`src/rtl/pipe_ctrl_pkg.sv`:
```
// Shared types and constants for the pipeline hazard controller.
package pipe_ctrl_pkg;

  localparam int unsigned REG_IDX_W = 5;
  localparam logic [REG_IDX_W-1:0] REG_X0 = '0;

  typedef enum logic [1:0] {
    RUN      = 2'd0,
    MEM_WAIT = 2'd1,
    TIMEOUT  = 2'd2
  } hz_state_e;

endpackage

```
`src/rtl/load_use_detect.sv`:
```
// Combinational detection of a load in EX feeding a source register read in ID.
module load_use_detect
  import pipe_ctrl_pkg::*;
(
  input  logic [REG_IDX_W-1:0] id_rs1,
  input  logic [REG_IDX_W-1:0] id_rs2,
  input  logic                 id_uses_rs1,
  input  logic                 id_uses_rs2,
  input  logic [REG_IDX_W-1:0] ex_rd,
  input  logic                 ex_mem_read,
  output logic                 load_use
);

  logic hit_rs1, hit_rs2;

  assign hit_rs1  = id_uses_rs1 & (id_rs1 == ex_rd);
  assign hit_rs2  = id_uses_rs2 & (id_rs2 == ex_rd);
  // x0 is hardwired to zero, so a load targeting it never creates a dependency
  assign load_use = ex_mem_read & (ex_rd != REG_X0) & (hit_rs1 | hit_rs2);

endmodule

```
`src/rtl/hazard_ctrl.sv`:
```
// Pipeline hazard controller: memory-wait stalls with timeout, branch flushes,
// load-use bubbles and a saturating stall-cycle counter.
module hazard_ctrl
  import pipe_ctrl_pkg::*;
#(
  parameter int unsigned MAX_WAIT = 15,
  parameter int unsigned CNT_W    = 32
) (
  input  logic                 clk,
  input  logic                 rst,
  input  logic [REG_IDX_W-1:0] id_rs1,
  input  logic [REG_IDX_W-1:0] id_rs2,
  input  logic                 id_uses_rs1,
  input  logic                 id_uses_rs2,
  input  logic [REG_IDX_W-1:0] ex_rd,
  input  logic                 ex_mem_read,
  input  logic                 ex_branch_taken,
  input  logic                 mem_req,
  input  logic                 dmem_ready,
  output logic                 pc_en,
  output logic                 if_id_en,
  output logic                 id_ex_en,
  output logic                 ex_mem_en,
  output logic                 mem_wb_en,
  output logic                 if_id_flush,
  output logic                 id_ex_flush,
  output logic                 mem_wb_bubble,
  output logic                 mem_timeout,
  output logic [CNT_W-1:0]     stall_cnt
);

  localparam logic [7:0] MaxWaitC = 8'(MAX_WAIT);

  hz_state_e        state_q;
  logic [7:0]       wait_cnt_q;
  logic [CNT_W-1:0] stall_cnt_q;
  logic             mem_timeout_q;
  logic             mem_stall;
  logic             load_use;

  assign mem_stall = mem_req & ~dmem_ready;

  load_use_detect u_load_use_detect (
    .id_rs1      (id_rs1),
    .id_rs2      (id_rs2),
    .id_uses_rs1 (id_uses_rs1),
    .id_uses_rs2 (id_uses_rs2),
    .ex_rd       (ex_rd),
    .ex_mem_read (ex_mem_read),
    .load_use    (load_use)
  );

  always_comb begin
    pc_en         = 1'b1;
    if_id_en      = 1'b1;
    id_ex_en      = 1'b1;
    ex_mem_en     = 1'b1;
    mem_wb_en     = 1'b1;
    if_id_flush   = 1'b0;
    id_ex_flush   = 1'b0;
    mem_wb_bubble = 1'b0;
    if (rst || state_q == TIMEOUT) begin
      pc_en         = 1'b0;
      if_id_en      = 1'b0;
      id_ex_en      = 1'b0;
      ex_mem_en     = 1'b0;
      mem_wb_en     = 1'b0;
      mem_wb_bubble = 1'b1;
    end else if (mem_stall) begin
      // MEM_WB keeps loading, but with a bubble, so the stalled op is not written back twice
      pc_en         = 1'b0;
      if_id_en      = 1'b0;
      id_ex_en      = 1'b0;
      ex_mem_en     = 1'b0;
      mem_wb_bubble = 1'b1;
    end else if (ex_branch_taken) begin
      if_id_flush = 1'b1;
      id_ex_flush = 1'b1;
    end else if (load_use) begin
      pc_en       = 1'b0;
      if_id_en    = 1'b0;
      id_ex_flush = 1'b1;
    end
  end

  always_ff @(posedge clk) begin
    if (rst) begin
      state_q       <= RUN;
      wait_cnt_q    <= '0;
      stall_cnt_q   <= '0;
      mem_timeout_q <= 1'b0;
    end else begin
      if (!pc_en && stall_cnt_q != '1) begin
        stall_cnt_q <= stall_cnt_q + CNT_W'(1);
      end
      unique case (state_q)
        RUN: begin
          if (mem_stall) begin
            wait_cnt_q <= 8'd1;
            if (MaxWaitC == 8'd1) begin
              state_q       <= TIMEOUT;
              mem_timeout_q <= 1'b1;
            end else begin
              state_q <= MEM_WAIT;
            end
          end
        end
        MEM_WAIT: begin
          // a dropped mem_req leaves mem_stall low, so it releases like dmem_ready
          if (mem_stall) begin
            wait_cnt_q <= wait_cnt_q + 8'd1;
            if (wait_cnt_q + 8'd1 == MaxWaitC) begin
              state_q       <= TIMEOUT;
              mem_timeout_q <= 1'b1;
            end
          end else begin
            state_q    <= RUN;
            wait_cnt_q <= '0;
          end
        end
        TIMEOUT: ;
        default: state_q <= RUN;
      endcase
    end
  end

  assign mem_timeout = mem_timeout_q;
  assign stall_cnt   = stall_cnt_q;

endmodule
```
`config.mk`:
```
export PLATFORM = ihp-sg13g2
export DESIGN_NAME = hazard_ctrl
export DESIGN_NICKNAME = d
export VERILOG_FILES = /design/src/rtl/pipe_ctrl_pkg.sv /design/src/rtl/load_use_detect.sv /design/src/rtl/hazard_ctrl.sv
export SDC_FILE = /design/constraint.sdc
export NUM_CORES = 1
export LEC_CHECK = 0
export ABC_CLOCK_PERIOD_IN_PS = 2200
export BUFFER_PORTS_ARGS = -buffer_cell sg13g2_buf_1
export CAP_MARGIN = 20
export CORE_MARGIN = 22
export CORE_UTILIZATION = 35
export CTS_CLUSTER_DIAMETER = 100
export DETAILED_ROUTE_END_ITERATION = 10
export GPL_ROUTABILITY_DRIVEN = 1
export PLACE_DENSITY = 0.65
export REMOVE_ABC_BUFFERS = 1
export SKIP_CTS_REPAIR_TIMING = 1
export SYNTH_ARGS = -nofsm -noshare
export SYNTH_HDL_FRONTEND = slang
export SYNTH_HIERARCHICAL = 1
export SYNTH_SLANG_ARGS = --single-unit
```
`constraint.sdc`:
```
create_clock -name clk -period 2.2 [get_ports clk]
set_clock_uncertainty 0.15 [all_clocks]
set_input_delay 0.44 -clock clk [delete_from_list [all_inputs] [get_ports clk]]
set_output_delay 0.44 -clock clk [all_outputs]
set_load 0.005 [all_outputs]
```
==> impl_metrics.json, run 1 <==
{
  "status": "finished, final reports clean",
  "crit_slowest_cell": "or4_2",
  "crit_arrival_ns": 1.44,
  "end_kind": "output port",
  "r2r_end": "stall_cnt[14]",
  "cp.required_ns": 1.61,
  "synth_cell_types": 30,
  "crit_buf_inv": 4,
  "cts_tree": "built",
  "yosysTopAreaCellShare": 0.451,
  "drive_gt1_frac": 0.0418,
  "hold_path_depth": 2,
  "grt_pass1_wl_um": 15200,
  "fmax_mhz": 493,
  "cts_root_buf": "buf_4",
  "post_dp_cell_area_um2": 5500,
  "slowest_delay_ns": 0.26,
  "ys.flop_type": "dfrbpq_1",
  "ys_top_cells_by_count": "dfrbpq_1, nor2_1, a21oi_1",
  "drv_fanout": 0,
  "vias": 2405,
  "grt_antenna_before_repair": 0,
  "grt_pass1_vias": 2403,
  "syn_inst": 304,
  "yosysTopAreaCell": "dfrbpq_1",
  "rsz0062_at_grt": "no",
  "fin_tns_setup_ns": 0,
  "antenna_left": 0,
  "ir_drop_mv": 1.97,
  "fin_ws_ns": 0.170,
  "hold_viol": 0,
  "cts_sinks": 43,
  "grt_max_degree": 9,
  "finalNetCount": 451,
  "clock_latency_ns": 0.24,
  "r2r_cells": 6,
  "dp_slack_ns": 0.0182,
  "cp-start-kind": "input pin",
  "track_usage": 0.0530,
  "max_slew.worst_pin.slew_ns": 0.383,
  "drc": 0,
  "maxCapViolations": 0,
  "place_congestion": 0.504,
  "stdcell_area_um2": 5660,
  "viasPerCell": 5.58,
  "cellLeakagePower_uw": 0.473,
  "r2r_slack_ns": 0.45,
  "hold_end": "mem_timeout",
  "port_buffers": 63,
  "routed_wirelength_um": 9550,
  "hold_path.class": "register to register",
  "initial_utilization": 0.358,
  "cp_common_cell": "buf_1",
  "synth_most_common_cell": "dfrbpq_1",
  "p_per_area_nw_per_um2": 264,
  "ys.warnings.count": 4,
  "diodes": 0,
  "r2r_start": "stall_cnt[6]",
  "clkTransAtPathRegs_ns": 0.04,
  "die_w_um": 160,
  "slew_violations": 0,
  "min_from": "mem_timeout",
  "wl_per_cell_um": 22.2,
  "critPathMaxFanout": 4,
  "hpwl_um": 7660,
  "area_delta_synth_final_pct": 21.0,
  "dieArea_um2": 25500,
  "ctsHtreeMaxLevel": 3,
  "path_class": "input pin to output port",
  "fp-row-count": 30,
  "ioPinCount": 64,
  "synth_area_um2": 4670,
  "die_y_um": 160,
  "core_um2": 13100,
  "cts_buffers": 9,
  "cp_cell_sequence": "buf_1, or4_2, o21ai_1, a21oi_1, nand2b_1, nand4_1, inv_2, buf_1, buf_1",
  "seq_area_frac_synth": 0.451,
  "clockBufferDepth": 2,
  "setup_violations": 0,
  "fin_crit_ns": 2.03,
  "tap_cells": 0,
  "finalCritPeriodShare": 0.923,
  "first_iter_violations": 153,
  "drtPass1Iterations": 4,
  "path_delay_family": "simple AND/OR/NAND/NOR gates",
  "grt_overflow": 0,
  "synth-seq-cells": 43,
  "relSlewSlack": 0.847,
  "syn_avg_cell_area_um2": 15.4,
  "synth_area_leaders": "dfrbpq_1, nor2_1, a21oi_1, mux2_1, o21ai_1"
}
-- per-layer routing --
layer | wire length, um | share of wire | vias up | track usage
Metal1 | - | - | 1307 | -
Metal2 | 5340 | 0.56 | 1033 | 0.137
Metal3 | 3780 | 0.40 | 63 | 0.0792
Metal4 | 428 | 0.045 | 2 | 0.00356
Metal5 | 9 | 0.00094 | - | 0
-- worst min-delay path, stage by stage (launching register included) --
cell and delay [ns]:
dfrbpq_1 0.18, inv_1 0.03, a21oi_1 0.05
-- cells in the final DEF, fill, tap and decap left out, drive strengths merged, types with 10 or more instances in the layout --
| master | count |
|---|---|
| mux2 | 11 |
| nor2 | 33 |
| tiehi | 43 |
| buf | 99 |
| nand3 | 15 |
| or3 | 10 |
| dfrbpq | 43 |
| and2 | 10 |
| inv | 20 |
| o21ai | 22 |
| nor3 | 18 |
| nor2b | 14 |
| nand2 | 15 |
| a21oi | 26 |
-- report_power, final --
part           total (uW)  internal, uW  switching (uW)
registers            1060          1060            4.25
clock network         342           157             184
logic                85.5          33.5            52.0
total                1490          1250             241
-- sequential cells by signal, summed over array words and instances, names as in the netlist --
register     flops
stall_cnt       32
wait_cnt_q       8
mem_timeout      1
state_q          2
-- layout make-up --
cell class	count	area, um^2
Multi-Input combinational cell	226	2320
Inverter	15	83.5
Fill cell	857	7410
Timing Repair Buffer	90	671
Sequential cell	43	2110
Clock buffer	9	131
Clock inverter	5	27.2
Tie cell	43	312
-- cells by family after synthesis --
kind of cell / Yosys count / share of synthesized area
other: 1 / 0.00155
XOR/XNOR: 11 / 0.0342
AND/OR/NAND/NOR: 152 / 0.318
multiplexers: 11 / 0.0427
AO/OA/AOI/OAI: 52 / 0.103
flip-flops: 43 / 0.451
buffers and inverters: 34 / 0.0501
-- worst max-delay path by stage --
stage | depth (start not counted) | startpoint | slack (ns) | end
after floorplan | 9 | ex_rd[1] | 0.07 | stall_cnt[20]
after detailed placement | 14 | ex_rd[4] | 0.02 | stall_cnt[8]
after global placement | 11 | ex_rd[1] | 0.05 | stall_cnt[20]
after CTS | 9 | ex_rd[1] | 0.11 | pc_en
final | 9 | ex_rd[1] | 0.17 | if_id_en
after global routing | 9 | ex_rd[1] | 0.03 | pc_en
-- per-stage QoR --
step / power, uW / hold WS [ns] / util / cells
floorplan: 1120 / 0.121 / - / 327
global placement: 1160 / 0.135 / 0.420 / 416
detailed placement: 1160 / 0.140 / 0.421 / 417
CTS: 1500 / 0.153 / 0.433 / 431
global route: 1540 / 0.173 / 0.433 / 431
finish: 1490 / 0.146 / 0.433 / 431
No activity file was read; power rests on OpenSTA's default activity.
==> inputs of run 2 (changes only) <==
==> constraint.sdc (replaced) <==
create_clock -name clk -period 2.2 [get_ports clk]
set_clock_uncertainty 0.15 [all_clocks]
set_input_delay 0.11 -clock clk [delete_from_list [all_inputs] [get_ports clk]]
set_output_delay 0.11 -clock clk [all_outputs]
set_load 0.005 [all_outputs]
==> run 2 against run 1 <==
Non-clock buffer count shrank 13; clock power is essentially flat; sequential power is essentially flat; sequential share of layout area grew 0.71 points; fmax grew 18%; worst hold slack lost 0.14 ns; wire length shrank 2.3%; die area is the same; global-route usage shrank 0.22 points; clock-buffer cell count is the same; cell count shrank 3.0%; via count shrank 4.2%; largest power group unchanged.
==> impl_metrics.json, run 2 (synthesis gave the netlist of run 1 again) <==
{
  "status": "finished, final reports clean",
  "drtPass1Iterations": 4,
  "grt_pass1_wl_um": 14700,
  "final_common_cell": "buf_1",
  "drive_gt1_frac": 0.0359,
  "slew_violations": 0,
  "grt_pass1_vias": 2278,
  "cellLeakagePower_uw": 0.481,
  "place_congestion": 0.504,
  "cts_sinks": 43,
  "largest_reg_flops": 32,
  "clock_latency_ns": 0.23,
  "drv_fanout": 0,
  "cp.required_ns": 2.16,
  "grt_antenna_before_repair": 0,
  "cp-start-kind": "register",
  "p_per_area_nw_per_um2": 267,
  "cp_common_cell": "nand4_1",
  "dieArea_um2": 25500,
  "grt_max_degree": 9,
  "total_power_uw": 1480,
  "fmax_mhz": 580,
  "viasPerCell": 5.51,
  "diodes": 0,
  "die_y_um": 160,
  "crit_arrival_ns": 1.69,
  "finalNetCount": 438,
  "max_slew.worst_pin.slew_ns": 0.380,
  "ioPinCount": 64,
  "initial_utilization": 0.358,
  "crit_slowest_cell": "or4_1",
  "final_cell_mix": "buf_1, dfrbpq_1, tiehi",
  "slowest_delay_ns": 0.33,
  "track_usage": 0.0508,
  "cts_buffers": 9,
  "relSlewSlack": 0.848,
  "critPathMaxFanout": 7,
  "ctsHtreeMaxLevel": 3,
  "core_um2": 13100,
  "fin_tns_setup_ns": 0,
  "grt_overflow": 0,
  "maxCapViolations": 0,
  "setup_violations": 0,
  "stdcell_area_um2": 5550,
  "routed_wirelength_um": 9340,
  "port_buffers": 63,
  "cp_cell_sequence": "nand4_1, or4_1, nor4_2, nand4_1, mux2_1",
  "end_kind": "register",
  "drc": 0,
  "cts_root_buf": "buf_4",
  "post_dp_cell_area_um2": 5380,
  "finalCritPeriodShare": 0.783,
  "rsz0062_at_grt": "no",
  "hpwl_um": 7510,
  "path_class": "register to register",
  "die_w_um": 160,
  "timing.hold.ws_ns": 0.00549,
  "vias": 2304,
  "ir_drop_mv": 2.87,
  "area_delta_synth_final_pct": 18.8,
  "cts_tree": "built",
  "hold_path.class": "input pin to register",
  "hold_viol": 0,
  "clkTransAtPathRegs_ns": 0.05,
  "clockBufferDepth": 2,
  "tap_cells": 0,
  "wl_per_cell_um": 22.3,
  "antenna_left": 0,
  "fin_crit_ns": 1.72,
  "first_iter_violations": 134,
  "fp-row-count": 30
}
[run 2: layout make-up]
cell class / count / area [um^2]
clock buffers: 9 / 131
clock inverters: 5 / 27.2
fillers: 838 / 7510
inverters: 15 / 81.6
multi-input cells: 226 / 2320
flip-flops and latches: 43 / 2110
tie cells: 43 / 312
repair buffers: 77 / 568
[run 2: final timing paths]
check / slack, ns / startpoint / to / cells after the start
max: 0.48 / stall_cnt[18] / stall_cnt[25] / 5
min: 0.005 / mem_req / state_q[0] / 3
max reg2reg: 0.48 / stall_cnt[18] / stall_cnt[25] / 5
min reg2reg: 0.15 / mem_timeout / mem_timeout / 2
[run 2: worst max-delay path, delay by kind of cell, from the launching register on]
family        cells  cell delay (ns)
simple gates      4             1.05
flops             1             0.23
mux               1             0.17
[run 2: where the power goes]
part / internal (uW) / total [uW] / switching, uW
Sequential: 1060 / 1060 / 4.18
Clock: 157 / 340 / 182
Combinational: 29.4 / 79.9 / 50.5
[run 2: through the flow]
step / setup WS (ns) / std cells / utilization
6_report: 0.477 / 418 / 0.425
3_5_place_dp: 0.270 / 403 / 0.412
2_1_floorplan: 0.402 / 327 / -
5_1_grt: 0.354 / 418 / 0.425
4_1_cts: 0.472 / 417 / 0.424
3_3_place_gp: 0.337 / 403 / 0.412
[run 2: routing by layer]
metal	up-vias	GRT usage	routed length (um)
Metal2	997	0.142	5600
Metal3	29	0.0702	3610
Metal5	-	0	2
Metal4	2	0	120
Metal1	1276	-	-
